## config.mk

```make
export PLATFORM = asap7
export DESIGN_NAME = multicycle_ctrl
export DESIGN_NICKNAME = d
export VERILOG_FILES = /design/src/rtl/mips_pkg.sv /design/src/rtl/multicycle_ctrl_decode.sv /design/src/rtl/multicycle_ctrl.sv
export SDC_FILE = /design/constraint.sdc
export NUM_CORES = 1
export LEC_CHECK = 0
export BUFFER_PORTS_ARGS = -buffer_cell BUFx2_ASAP7_75t_R
export CORE_ASPECT_RATIO = 1.2
export CORE_MARGIN = 1
export CORE_UTILIZATION = 55
export CORNER = BC
export DETAILED_ROUTE_END_ITERATION = 6
export GPL_TIMING_DRIVEN = 0
export PLACE_DENSITY = 0.83
export SYNTH_ARGS = -nofsm -noshare
export SYNTH_HDL_FRONTEND = slang
export SYNTH_SLANG_ARGS = --single-unit
```

## constraint.sdc

```tcl
# times in ps, capacitances in fF
create_clock -name clk -period 330 [get_ports clk]
set_clock_uncertainty 15 [all_clocks]
set_input_delay 33 -clock clk [delete_from_list [all_inputs] [get_ports clk]]
set_output_delay 33 -clock clk [all_outputs]
set_load 5 [all_outputs]
```

## src/rtl/mips_pkg.sv

```systemverilog
// Shared encodings for the multi-cycle MIPS controller: opcodes, FSM states,
// datapath mux selects, fault codes and the control word driven to the datapath.
package mips_pkg;

    localparam logic [5:0] OP_RTYPE = 6'b000000;
    localparam logic [5:0] OP_LW    = 6'b100011;
    localparam logic [5:0] OP_SW    = 6'b101011;
    localparam logic [5:0] OP_BEQ   = 6'b000100;
    localparam logic [5:0] OP_J     = 6'b000010;

    typedef enum logic [3:0] {
        S_IDLE, S_FETCH, S_DECODE, S_MEMADR, S_MEMRD, S_MEMWB,
        S_MEMWR, S_EXEC, S_ALUWB, S_BRANCH, S_JUMP, S_FAULT
    } state_t;

    typedef enum logic [1:0] {ALU_ADD = 2'b00, ALU_SUB = 2'b01, ALU_FUNCT = 2'b10} alu_op_t;
    typedef enum logic [1:0] {SRCB_RT = 2'b00, SRCB_FOUR = 2'b01, SRCB_IMM = 2'b10, SRCB_IMM_SH2 = 2'b11} alu_src_b_t;
    typedef enum logic [1:0] {PCS_ALU = 2'b00, PCS_ALUOUT = 2'b01, PCS_JUMP = 2'b10} pc_src_t;
    typedef enum logic [1:0] {FC_NONE = 2'b00, FC_ILLEGAL = 2'b01, FC_TIMEOUT = 2'b10} fault_t;

    typedef struct packed {
        logic       pc_write;
        logic       pc_write_cond;
        logic       iord;
        logic       mem_read;
        logic       mem_write;
        logic       ir_write;
        logic       mem_to_reg;
        logic       reg_dst;
        logic       reg_write;
        logic       alu_src_a;
        alu_src_b_t alu_src_b;
        alu_op_t    alu_op;
        pc_src_t    pc_source;
    } ctrl_t;

endpackage

```

## src/rtl/multicycle_ctrl_decode.sv

```systemverilog
// Pure combinational state -> control word table. Only FETCH looks at
// mem_ready, so the IR and PC update exactly once per fetched instruction.
module mc_ctrl_decode
    import mips_pkg::*;
(
    input  state_t state_i,
    input  logic   mem_ready_i,
    output ctrl_t  ctrl_o
);

    always_comb begin
        ctrl_o = '0;
        case (state_i)
            S_FETCH: begin
                ctrl_o.mem_read  = 1'b1;
                ctrl_o.alu_src_b = SRCB_FOUR;
                ctrl_o.ir_write  = mem_ready_i;
                ctrl_o.pc_write  = mem_ready_i;
            end
            S_DECODE: ctrl_o.alu_src_b = SRCB_IMM_SH2;
            S_MEMADR: begin
                ctrl_o.alu_src_a = 1'b1;
                ctrl_o.alu_src_b = SRCB_IMM;
            end
            S_MEMRD: begin
                ctrl_o.mem_read = 1'b1;
                ctrl_o.iord     = 1'b1;
            end
            S_MEMWB: begin
                ctrl_o.reg_write  = 1'b1;
                ctrl_o.mem_to_reg = 1'b1;
            end
            S_MEMWR: begin
                ctrl_o.mem_write = 1'b1;
                ctrl_o.iord      = 1'b1;
            end
            S_EXEC: begin
                ctrl_o.alu_src_a = 1'b1;
                ctrl_o.alu_op    = ALU_FUNCT;
            end
            S_ALUWB: begin
                ctrl_o.reg_write = 1'b1;
                ctrl_o.reg_dst   = 1'b1;
            end
            S_BRANCH: begin
                ctrl_o.alu_src_a     = 1'b1;
                ctrl_o.alu_op        = ALU_SUB;
                ctrl_o.pc_write_cond = 1'b1;
                ctrl_o.pc_source     = PCS_ALUOUT;
            end
            S_JUMP: begin
                ctrl_o.pc_write  = 1'b1;
                ctrl_o.pc_source = PCS_JUMP;
            end
            default: ctrl_o = '0;
        endcase
    end

endmodule

```

## src/rtl/multicycle_ctrl.sv

```systemverilog
// Multi-cycle MIPS sequencer: state register, next-state logic, memory-wait
// timeout and retired-instruction counter; control word decoded from state.
module multicycle_ctrl
    import mips_pkg::*;
#(
    parameter int MEM_TIMEOUT = 16,
    parameter int CNT_W       = 32
) (
    input  logic             clk,
    input  logic             rst_n,
    input  logic             run,
    input  logic [5:0]       opcode,
    input  logic             mem_ready,
    output logic             pc_write,
    output logic             pc_write_cond,
    output logic             iord,
    output logic             mem_read,
    output logic             mem_write,
    output logic             ir_write,
    output logic             mem_to_reg,
    output logic             reg_dst,
    output logic             reg_write,
    output logic             alu_src_a,
    output logic [1:0]       alu_src_b,
    output logic [1:0]       alu_op,
    output logic [1:0]       pc_source,
    output logic             halted,
    output logic [1:0]       fault_code,
    output logic [CNT_W-1:0] retired
);

    localparam int WAIT_W = (MEM_TIMEOUT > 1) ? $clog2(MEM_TIMEOUT + 1) : 1;

    state_t             state_q, state_d;
    fault_t             fault_q, fault_d;
    logic [WAIT_W-1:0]  wait_q, wait_d;
    logic [CNT_W-1:0]   retired_q, retired_d;
    logic               halted_q;
    logic               stall, retire;
    ctrl_t              ctrl;

    always_comb begin
        state_d   = state_q;
        fault_d   = fault_q;
        wait_d    = '0;
        retired_d = retired_q;
        stall     = 1'b0;
        retire    = 1'b0;
        case (state_q)
            S_IDLE:   if (run) state_d = S_FETCH;
            S_FETCH:  if (mem_ready) state_d = S_DECODE; else stall = 1'b1;
            S_DECODE: begin
                case (opcode)
                    OP_LW, OP_SW: state_d = S_MEMADR;
                    OP_RTYPE:     state_d = S_EXEC;
                    OP_BEQ:       state_d = S_BRANCH;
                    OP_J:         state_d = S_JUMP;
                    default: begin
                        state_d = S_FAULT;
                        fault_d = FC_ILLEGAL;
                    end
                endcase
            end
            S_MEMADR: state_d = (opcode == OP_LW) ? S_MEMRD : S_MEMWR;
            S_MEMRD:  if (mem_ready) state_d = S_MEMWB; else stall = 1'b1;
            S_MEMWR:  if (mem_ready) retire = 1'b1; else stall = 1'b1;
            S_EXEC:   state_d = S_ALUWB;
            S_MEMWB, S_ALUWB, S_BRANCH, S_JUMP: retire = 1'b1;
            default:  state_d = state_q;
        endcase

        // wait_q counts stall cycles already spent; the MEM_TIMEOUT-th one faults
        if (stall && MEM_TIMEOUT != 0) begin
            if (int'(wait_q) >= MEM_TIMEOUT - 1) begin
                state_d = S_FAULT;
                fault_d = FC_TIMEOUT;
            end else begin
                wait_d = wait_q + 1'b1;
            end
        end

        if (retire) begin
            retired_d = retired_q + 1'b1;
            state_d   = run ? S_FETCH : S_IDLE;
        end
    end

    always_ff @(posedge clk) begin
        if (!rst_n) begin
            state_q   <= S_IDLE;
            fault_q   <= FC_NONE;
            wait_q    <= '0;
            retired_q <= '0;
            halted_q  <= 1'b0;
        end else begin
            state_q   <= state_d;
            fault_q   <= fault_d;
            wait_q    <= wait_d;
            retired_q <= retired_d;
            halted_q  <= (state_d == S_FAULT);
        end
    end

    mc_ctrl_decode u_decode (
        .state_i     (state_q),
        .mem_ready_i (mem_ready),
        .ctrl_o      (ctrl)
    );

    assign pc_write      = ctrl.pc_write;
    assign pc_write_cond = ctrl.pc_write_cond;
    assign iord          = ctrl.iord;
    assign mem_read      = ctrl.mem_read;
    assign mem_write     = ctrl.mem_write;
    assign ir_write      = ctrl.ir_write;
    assign mem_to_reg    = ctrl.mem_to_reg;
    assign reg_dst       = ctrl.reg_dst;
    assign reg_write     = ctrl.reg_write;
    assign alu_src_a     = ctrl.alu_src_a;
    assign alu_src_b     = ctrl.alu_src_b;
    assign alu_op        = ctrl.alu_op;
    assign pc_source     = ctrl.pc_source;
    assign halted        = halted_q;
    assign fault_code    = fault_q;
    assign retired       = retired_q;

endmodule
```

# Word level (Yosys, flattened, before mapping)
# Cells that the tools add are included.
[op_classes]
reduce_logical = 11
magnitude_cmp = 1
bitwise = 2
n_eq_ne = 15
n_addsub = 2
muxes = 31
[op_table]
columns = ["op", "n"]
rows = [
  ["$add A32 B1 Y32 const B", 1],
  ["$mux W4", 6],
  ["$pmux W4 S6", 1],
  ["$eq A4 B3 Y1 const B", 4],
  ["$eq A4 B4 Y1 const B", 4],
  ["$pmux W4 S4", 1],
  ["$mux W1", 13],
  ["$eq A6 B6 Y1 const B", 2],
  ["$mux W2", 5],
  ["$reduce_or A3 Y1", 3],
  ["$eq A4 B2 Y1 const B", 2],
  ["$pmux W2 S2", 2],
  ["$reduce_or A2 Y1", 4],
  ["$eq A6 B2 Y1 const B", 1],
  ["$eq A6 B3 Y1 const B", 1],
  ["$logic_not A6 Y1", 1],
  ["$pmux W2 S3", 1],
  ["$add A5 B1 Y5 const B", 1],
  ["$ge A5 B4 Y1 const B", 1],
  ["$reduce_or A5 Y1", 1],
  ["$eq A4 B1 Y1 const B", 1],
  ["$logic_not A4 Y1", 1],
  ["$pmux W1 S2", 2],
  ["$reduce_or A4 Y1", 1],
  ["$not A1 Y1", 2],
]
[word_totals]
register_bits = 44

# Logic depth before layout (Yosys ltp)
# Gate-level depths: netlist (run 1).
[depth]
depth_word = 8
mapped_depth = 8
ltp_nobuf = 6

# Cells and area by module
# Synthesis (run 1) repeated with hierarchy kept, for this count alone.
[unflattened]
hier_cells = 308
hier_area_um2 = 36.727
[modules_own_cells]
columns = ["mod", "cells_per_inst", "area_each_um2", "instances"]
rows = [
  ["multicycle_ctrl", 273, 33.432, 1],
  ["mc_ctrl_decode", 35, 3.295, 1],
]

# Worst setup path after synthesis (run 1)
# OpenSTA, ideal clock, no wires.
[synth_timing]
path_kind = "register -> register"
start = "reg retired_q[20], in the netlist retired[20]"
end = "reg retired_q[31], in the netlist retired[31]"
setup_time_ps = 15.2
slack_ps = 81.0
required_time_ps = 299.8
synth_period_minus_slack_ps = 249.0
stages_incl_launch_ff = 7
t_arrival_ps = 218.8
cell_sequence = "DFFHQNx1 OR4x2 OR3x1 OR5x1 OR4x1 OAI21x1 AND3x2"
[synth_between]
elab_chain_len = 1
[synth_rtl]
columns = ["item", "line", "rtl"]
rows = [
  ["from (decl)", "multicycle_ctrl.sv:37", "logic [CNT_W-1:0] retired_q, retired_d;"],
  ["from (signal assigned)", "multicycle_ctrl.sv:99", "retired_q <= retired_d;"],
  ["$add A32 B1 Y32", "multicycle_ctrl.sv:83", "retired_d = retired_q + 1'b1;"],
]
# Every way passes these cells.
# A chain may end at the register's enable or synchronous reset.

# Worst setup path after layout (run 1)
# Ends and elaborated chain as after synthesis.

==> impl_metrics.tcl, run 1 <==
set metrics [dict create \
    status "finished, final reports clean" \
    design_area_um2 41.48 \
    cts_hold_buf 0 \
    pwr-share-clk_pct 16.4 \
    power_frac_comb_pct 43.8 \
    diodes 0 \
    tritoncts "done" \
    drv_slew 0 \
    ys_seq_area_share_pct 36.97 \
    ys_seq_elements 44 \
    nets 362 \
    hp-class "primary input to flop" \
    post_cts_resized 0 \
    dp_slack_ps 71.13 \
    syn_area_um2 34.70 \
    num_vias 2583 \
    crit_path_top_delay_cell "DFFHQNx1" \
    maxCapViolCount 0 \
    syn_to_final_growth_pct 19.54 \
    coreArea_um2 60.11 \
    synthFlopType "DFFHQNx1" \
    cts_setup_buffers 0 \
    slowest_delay_ps 52 \
    crit_type "flop to flop" \
    drc 0 \
    die_h_um 10.70 \
    ir_drop_v 0.003200 \
    path_buf_inv 0 \
    power.share.sequential_pct 39.7 \
    required_ps 347 \
    fin_cells 414 \
    setup_slack_ps 70.37 \
    dpl.cell_count 407 \
    crit_fanout 5 \
    numCtsBuffers 5 \
    routed_wl_um 644 \
    initial_core_util_pct 57.72 \
    cp-end-kind "flop" \
    rsz0062_at_grt "false" \
    fin_crit_sh_pct 78.67 \
    portBuffers 60 \
    clk_path_buf_depth 2 \
    setup_viol 0 \
    root_buffer "BUFx2" \
    num_io_pins 61 \
    seqCellArea_um2 12.83 \
    yosysUniqueCellTypes 31 \
    post_drt_wl_per_cell_um 1.556 \
    crit_family "simple AND/OR/NAND/NOR gates" \
    p_switching_w 0.0002164 \
    yosysWarnings 1 \
    synth-async-reset-ratio_pct 0 \
    grt_usage_pct 8.190 \
    max_clock_freq_mhz 3852 \
    total_leakage_power_nw 27.34 \
    dieWidth_um 9.250 \
    synth_fp_nets 295 \
    fin_setup_tns_ps 0 \
    clock_latency_ps 39 \
    dp_hpwl_um 506.9 \
    crit_chain "OR4x2, OR3x1, OR5x1, OR4x1, OAI21x1, AND3x2" \
    vias_per_cell 6.239 \
    first_pass_iters 4 \
    switching_share_pct 36.43 \
    syn_inst 285 \
    final_cell_mix "BUFx2, INVx1, DFFHQNx1" \
    ctsHtreeMaxLevel 2 \
    clk_pin_slew_ps 27 \
    grt_pass1_wl_um 1062 \
    multi_input_area_um2 18.50 \
    antenna_left 0 \
    cts_num_sinks 44 \
    critPathArrivalTime_ps 277 \
    grt_pass1_vias 2513 \
    drtIter0Drc 24 \
    place_area_um2 40.88 \
    row_count 31 \
    timing.hold.ws_ps 10.58 \
    cellInternalPower_w 0.0003776 \
    maxSlewHeadroom_pct 86.53 \
    grt-ovfl-total 0 \
    gp_congestion 0.5405 \
    avgSynthCellArea_um2 0.1218 \
    drive_gt1_share_pct 41.48 \
    n_fill_cell 340 \
    grt_max_degree 13 \
    worst_slew_pin_slew_ps 43.10 \
    crit_path_start_kind "flop" \
    die-area_um2 98.98 \
    hold_viol 0 \
    powerDensity_nw_per_um2 14320 \
    min_period_ps 259.6 \
    layout_commonest_cell "BUFx2" \
]
==> final cells by class <==
class | count | share of cell area [%]
buffer | 16 | 2.917
tie | 1 | 0.1054
sequential | 44 | 30.93
timing repair buffer | 60 | 10.54
tap | 62 | 4.359
clock buffer | 7 | 1.441
multi-input combinational | 176 | 44.60
inverter | 48 | 5.097
==> path summary, 6_finish.rpt <==
check	from	endpoint	slack, ps	depth (start not counted)
setup / recovery	retired[20]	retired[31]	70	6
hold reg to reg	wait_q[3]	wait_q[3]	27	1
hold / removal	rst_n	retired[5]	11	3
setup reg to reg	retired[20]	retired[31]	70	6
==> state kept, by name, summed over array words and instances, names as in the netlist <==
name        cells
fault_code      2
state_q         4
halted          1
wait_q          5
retired        32
==> layer usage <==
metal | track usage, % | routed length (um) | vias up
M1 | - | - | 1082
M2 | 15.80 | 238 | 1348
M3 | 17.92 | 332 | 124
M4 | 3.154 | 52 | 29
M5 | 2.792 | 21 | 0
M6 | 0 | 0 | 0
M7 | 0 | 0 | -
==> cell usage after synthesis (3+ instances only) <==
master	count	area, um2
AND2x2	26	2.274
AND3x1	25	2.187
AND4x1	5	0.5103
AO21x1	3	0.2624
BUFx2	13	0.9477
BUFx3	3	0.2624
DFFHQNx1	44	12.83
INVx1	47	2.056
NAND2x1	5	0.4374
NOR2x1	5	0.4374
OA211x2	9	1.050
OA21x2	4	0.4082
OAI21x1	15	1.750
OR2x2	5	0.4374
OR3x1	25	2.187
OR4x1	14	1.429
OR5x1	7	0.8165
XNOR2x1	4	0.6998
XNOR2x2	12	1.925
==> power by group through the flow <==
stage | clock, W | sequential (W) | combinational, W
final | 0.0000976 | 0.000236 | 0.000260
after global routing | 0.000103 | 0.000237 | 0.000271
after CTS | 0.0000985 | 0.000236 | 0.000261
after detailed placement | 0 | 0.000244 | 0.000261
after global placement | 0 | 0.000244 | 0.000260
after floorplan | 0 | 0.000243 | 0.000213
==> tightest hold or removal path, stage by stage <==
cell    delay (ps)
BUFx2           11
BUFx2           20
AND3x1          14
==> through the flow <==
stage / total power, W / utilization [%]
after floorplan: 0.0004563 / -
after global placement: 0.0005041 / 68.01
after detailed placement: 0.0005047 / 68.01
after CTS: 0.0005957 / 69.00
after global routing: 0.0006113 / 69.00
final: 0.0005940 / 69.00
==> kinds of logic after synthesis <==
kind of cell / count (synthesis) / synth area share (%)
xor gates and xnor gates: 17 / 8.025
DFF: 44 / 36.97
and+or+nand+nor: 122 / 32.65
AOI/OAI and AO/OA: 37 / 12.65
other: 1 / 0.1261
buffers and inverters: 64 / 9.580
Power figures use the tool's default switching activity.
==> run 2: changes to the inputs <==
==> constraint.sdc (replaced) <==
# times in ps, capacitances in fF
create_clock -name clk -period 250 [get_ports clk]
set_clock_uncertainty 15 [all_clocks]
set_input_delay 25 -clock clk [delete_from_list [all_inputs] [get_ports clk]]
set_output_delay 25 -clock clk [all_outputs]
set_load 5 [all_outputs]
==> run 2 against run 1 <==
  * Global-route usage is 0.094 points higher
  * Setup slack worse by 65 ps
  * Critical path depth stayed put
  * Maximum frequency is 5.9% higher
  * Cell count is 3.1% higher
  * Via count is 3.4% higher
  * Largest cell class unchanged
==> impl_metrics.tcl, run 2 (synthesized netlist as in run 1, its figures left out) <==
set metrics [dict create \
    ir_drop_v 0.004279 \
    r2r_end "retired[31]" \
    diodes 0 \
    hp-class "primary input to flop" \
    clk_pin_slew_ps 28 \
    routed_wl_um 669 \
    grt_util_m3_pct 18.15 \
    max_clock_freq_mhz 4081 \
    crit_path_start_kind "flop" \
    fin_crit_sh_pct 98.02 \
    worstSetupStartpoint "retired[22]" \
    grt.m4_usage_pct 3.154 \
    fin_cells 427 \
    timing.hold.ws_ps 2.524 \
    hold_viol 0 \
    critPathArrivalTime_ps 265 \
    drive_gt1_share_pct 44.11 \
    busiest_layer "M3" \
    num_vias 2671 \
    dieWidth_um 9.250 \
    use_m2_pct 15.99 \
    post_drt_wl_per_cell_um 1.567 \
    crit_chain "OR4x2, OR3x1, OR5x1, OR4x1, OAI21x1, AND3x2" \
    drv_slew 0 \
    die_h_um 10.70 \
    grt_pass1_wl_um 1075 \
    grt_max_degree 13 \
    required_ps 270 \
    num_io_pins 61 \
    crit_fanout 5 \
    coreArea_um2 60.11 \
    worst_slew_pin_slew_ps 39.16 \
    total_leakage_power_nw 29.63 \
    vias_per_cell 6.255 \
    powerDensity_nw_per_um2 18680 \
    nets 375 \
    power_w 0.0007986 \
    grt_usage_pct 8.284 \
    ctsHtreeMaxLevel 2 \
    tritoncts "done" \
    post-route-util_pct 71.14 \
    crit_type "flop to flop" \
    cts_num_sinks 44 \
    portBuffers 60 \
    gp_congestion 0.5405 \
    slowest_delay_ps 46 \
    grt_pass1_vias 2548 \
    syn_to_final_growth_pct 23.24 \
    crit_path_top_delay_cell "DFFHQNx1" \
    grt-ovfl-total 0 \
    numCtsBuffers 5 \
    clock_latency_ps 39 \
    design_area_um2 42.76 \
    reg2reg_from "retired[22]" \
    place_area_um2 40.88 \
    min_period_ps 245.0 \
    dp_hpwl_um 506.9 \
    first_pass_iters 3 \
    cp-endpoint "retired[31]" \
    layout_commonest_cell "BUFx2" \
    maxSlewHeadroom_pct 87.76 \
    root_buffer "BUFx2" \
    rsz0062_at_grt "false" \
    r2r_slack_ps 5 \
    clk_path_buf_depth 2 \
    final_cell_mix "BUFx2, INVx1, DFFHQNx1" \
    row_count 31 \
    dpl.cell_count 407 \
    antenna_left 0 \
    cp-end-kind "flop" \
    worstRegToRegCells 6 \
    die-area_um2 98.98 \
    drc 0 \
    largest_register_ff_count 32 \
    initial_core_util_pct 57.72 \
    status "finished, final reports clean" \
    setup_viol 0 \
    maxCapViolCount 0 \
    cts_hold_buf 0 \
    drtIter0Drc 22 \
]
==> run 2: layer usage <==
layer  wire, um  vias to the layer above  share of wire (%)
M6            0                        0                  0
M5           22                        0                3.3
M3          345                      128                 52
M7            0                        -                  0
M2          246                     1406                 37
M1            -                     1108                  -
M4           55                       29                8.2
==> run 2: what timing repair did <==
| item | CTS | global route |
|---|---|---|
| gates resized for setup | 2 | 4 |
| setup buffers | 5 | 7 |
| cloned | 0 | 1 |
| endpoints found under the setup margin | 11 | 8 |
| pin swaps | 2 | 7 |
| endpoints found under the hold margin | 0 | 0 |
==> run 2: final cells by class <==
type | instances | area [um2]
Buffer | 16 | 1.327
Tie cell | 1 | 0.04374
Inverter | 48 | 2.129
Multi-Input combinational cell | 176 | 18.50
Sequential cell | 44 | 12.85
Fill cell | 334 | 17.35
Timing Repair Buffer | 73 | 5.511
Tap cell | 62 | 1.808
Clock buffer | 7 | 0.5978
==> run 2: stage by stage <==
step                      setup TNS [ps]  worst slack [ps]
after detailed placement          -51.38            -8.872
after CTS                              0             1.092
after global placement            -60.95            -9.008
after floorplan                        0            0.9761
after global routing                   0            0.3890
final                                  0             4.952
==> run 2: worst min path at each step <==
stage,slack (ps),start,to,cells past startpoint
floorplan,24,wait_q[3],wait_q[3],1
global placement,25,wait_q[3],wait_q[3],1
detailed placement,27,wait_q[3],wait_q[3],1
CTS,2,rst_n,retired[5],3
global route,2,rst_n,retired[5],3
finish,3,rst_n,retired[5],3
==> run 2: worst max-delay path, delay by kind of cell, from the launching register on <==
| family | cells | cell delay (ps) |
|---|---|---|
| and+or+nand+nor | 5 | 165 |
| DFF | 1 | 46 |
| AOI/OAI and AO/OA | 1 | 12 |
==> run 2: where the power goes <==
group          switching [W]  leakage, nW  internal, W
Sequential         0.0000146         7.28     0.000298
Clock              0.0000832        0.391    0.0000464
Combinational       0.000192         22.0     0.000165
==> run 3: changes to the inputs <==
--- a/config.mk
+++ b/config.mk
@@ -5,14 +5,16 @@
 export SDC_FILE = /design/constraint.sdc
 export NUM_CORES = 1
 export LEC_CHECK = 0
+export ABC_AREA = 1
 export BUFFER_PORTS_ARGS = -buffer_cell BUFx2_ASAP7_75t_R
 export CORE_ASPECT_RATIO = 1.2
 export CORE_MARGIN = 1
-export CORE_UTILIZATION = 55
+export CORE_UTILIZATION = 57
 export CORNER = BC
 export DETAILED_ROUTE_END_ITERATION = 6
 export GPL_TIMING_DRIVEN = 0
-export PLACE_DENSITY = 0.83
+export PLACE_DENSITY = 0.82
+export SKIP_CTS_REPAIR_TIMING = 1
 export SYNTH_ARGS = -nofsm -noshare
 export SYNTH_HDL_FRONTEND = slang
 export SYNTH_SLANG_ARGS = --single-unit
==> run 3 against run 2 <==
  * Utilization is 2.6 points lower
  * Sequential power barely moved
  * Cell count rose by 20%
  * Global-route usage is 0.12 points lower
  * Critical endpoint is now retired[19]
  * Largest power group unchanged
==> impl_metrics.tcl, run 3 <==
set metrics [dict create \
    crit_family "simple AND/OR/NAND/NOR gates" \
    top_layer "M5" \
    row_count 35 \
    coreArea_um2 75.01 \
    total_leakage_power_nw 31.42 \
    design_area_um2 51.44 \
    post_drt_wl_per_cell_um 1.476 \
    crit_fanout 7 \
    crit_type "flop to flop" \
    numCtsBuffers 5 \
    wl_m2_um 263 \
    ys_seq_area_share_pct 29.32 \
    max_clock_freq_mhz 4227 \
    diodes 0 \
    grt-ovfl-total 0 \
    antenna_left 0 \
    fin_crit_sh_pct 94.63 \
    num_io_pins 61 \
    required_ps 268 \
    power_w 0.0009515 \
    synth-async-reset-ratio_pct 0 \
    seqCellArea_um2 12.85 \
    clock_latency_ps 41 \
    place_area_um2 50.02 \
    grt_max_degree 14 \
    crit_chain "BUFx6f, NOR2x2, INVx2, NAND2x1, NAND2x2, NOR2x2, NOR3x2, NAND2x2, AND2x2, AND2x4" \
    setup_viol 0 \
    tritoncts "done" \
    grt_pass1_vias 3018 \
    syn_inst 372 \
    ir_drop_v 0.005609 \
    die_h_um 11.60 \
    grt_usage_pct 8.168 \
    multi_input_area_um2 26.55 \
    num_vias 3005 \
    clk_pin_slew_ps 28 \
    hp-class "primary input to flop" \
    ys_seq_elements 44 \
    critPathArrivalTime_ps 255 \
    ctsHtreeMaxLevel 2 \
    portBuffers 58 \
    cp-end-kind "flop" \
    slowest_delay_ps 54 \
    status "finished, final reports clean" \
    final_cell_mix "BUFx2, INVx1, NAND2x1" \
    powerDensity_nw_per_um2 18500 \
    ys_top_cells_by_area "DFFHQNx1, NAND2x1, NOR2x1" \
    gp_congestion 0.5402 \
    synthFlopType "DFFHQNx1" \
    r2r_slack_ps 13 \
    avgSynthCellArea_um2 0.1176 \
    first_pass_iters 2 \
    root_buffer "BUFx2" \
    drtIter0Drc 72 \
    timing.hold.ws_ps 2.281 \
    cts_num_sinks 44 \
    die-area_um2 116.0 \
    crit_path_start_kind "flop" \
    min_period_ps 236.6 \
    synth_fp_nets 382 \
    n_fill_cell 426 \
    wl_m4_um 51 \
    yosysUniqueCellTypes 34 \
    yosysMostFrequentCell "INVx1" \
    crit_path_top_delay_cell "DFFHQNx2" \
    maxSlewHeadroom_pct 84.67 \
    yosys.area.top_type "DFFHQNx1" \
    hold_viol 0 \
    dieWidth_um 9.998 \
    post-route-util_pct 68.57 \
    m3WireLength_um 416 \
    vias_per_cell 5.858 \
    yosysTopAreaCellShare_pct 29.32 \
    nets 452 \
    yosysWarnings 1 \
    drive_gt1_share_pct 31.60 \
    syn_to_final_growth_pct 17.56 \
    initial_core_util_pct 58.33 \
    largest_register_ff_count 32 \
    grt_pass1_wl_um 1254 \
    routed_wl_um 757 \
    worst_slew_pin_slew_ps 49.05 \
    rsz0062_at_grt "false" \
    syn_area_um2 43.76 \
    maxCapViolCount 0 \
    clk_path_buf_depth 2 \
    drv_slew 0 \
    yosys-top-cells-count "INVx1, NAND2x1, NOR2x1" \
    drc 0 \
    dp_hpwl_um 630.1 \
    path_buf_inv 2 \
    layout_commonest_cell "BUFx2" \
]
[run 3: cell types whose count changed after synthesis, moves of 15 or more]
| cell | previous run | this run |
|---|---|---|
| AO21x1 | 3 | 18 |
| AOI21x1 | 2 | 17 |
| NAND2x1 | 5 | 54 |
| NOR2x1 | 5 | 48 |
| OR3x1 | 25 | 1 |
[run 3: logic make-up (layout without fill, tap and decap cells)]
family	count (synthesis)	count (layout)	share of synthesized area, %
AOI/OAI and AO/OA	61	61	15.43
xor gates and xnor gates	1	1	0.3665
buffers and inverters	78	149	9.897
other	1	1	0.09997
and+or+nand+nor	187	187	44.89
DFF	44	44	29.32
[run 3: worst paths after layout]
kind | depth (start not counted) | startpoint | to
worst max-delay path | 10 | state_q[1] | retired[19]
worst max register to register | 10 | state_q[1] | retired[19]
worst min register to register | 1 | fault_code[0] | fault_code[0]
worst min-delay path | 5 | opcode[3] | state_q[1]
[run 3: metal layers]
| metal | track usage, % | up-vias |
|---|---|---|
| M5 | 2.633 | 0 |
| M6 | 0 | 0 |
| M7 | 0 | - |
| M4 | 2.394 | 31 |
| M2 | 15.11 | 1573 |
| M1 | - | 1290 |
| M3 | 19.02 | 111 |
[run 3: final cells by class]
cell class                      count  share of cell area [%]
Buffer                             13                   2.494
Tap cell                           70                   3.968
Sequential cell                    44                   24.97
Clock buffer                        8                   1.842
Inverter                           65                   5.924
Multi-Input combinational cell    249                   51.62
Timing Repair Buffer               63                   9.099
Tie cell                            1                 0.08503
[run 3: stage by stage]
step	TNS [ps]	cells	worst slack, ps
6_report	0	513	13.44
5_1_grt	0	513	6.707
4_1_cts	-0.9856	508	-0.9856
3_5_place_dp	0	500	7.876
3_3_place_gp	0	500	9.935
2_1_floorplan	0	372	21.10
[run 3: worst min-delay path, delay by kind of cell]
kind | cells | cell delay (ps)
compound gates | 2 | 20
buf+inv | 2 | 18
simple gates | 1 | 6
[run 3: report_power, final]
group          leakage, nW  internal, W  switching [W]
registers             7.28     0.000296      0.0000149
clock network        0.761    0.0000910      0.0000877
logic                 23.4     0.000162       0.000300
total                 31.4     0.000549       0.000403
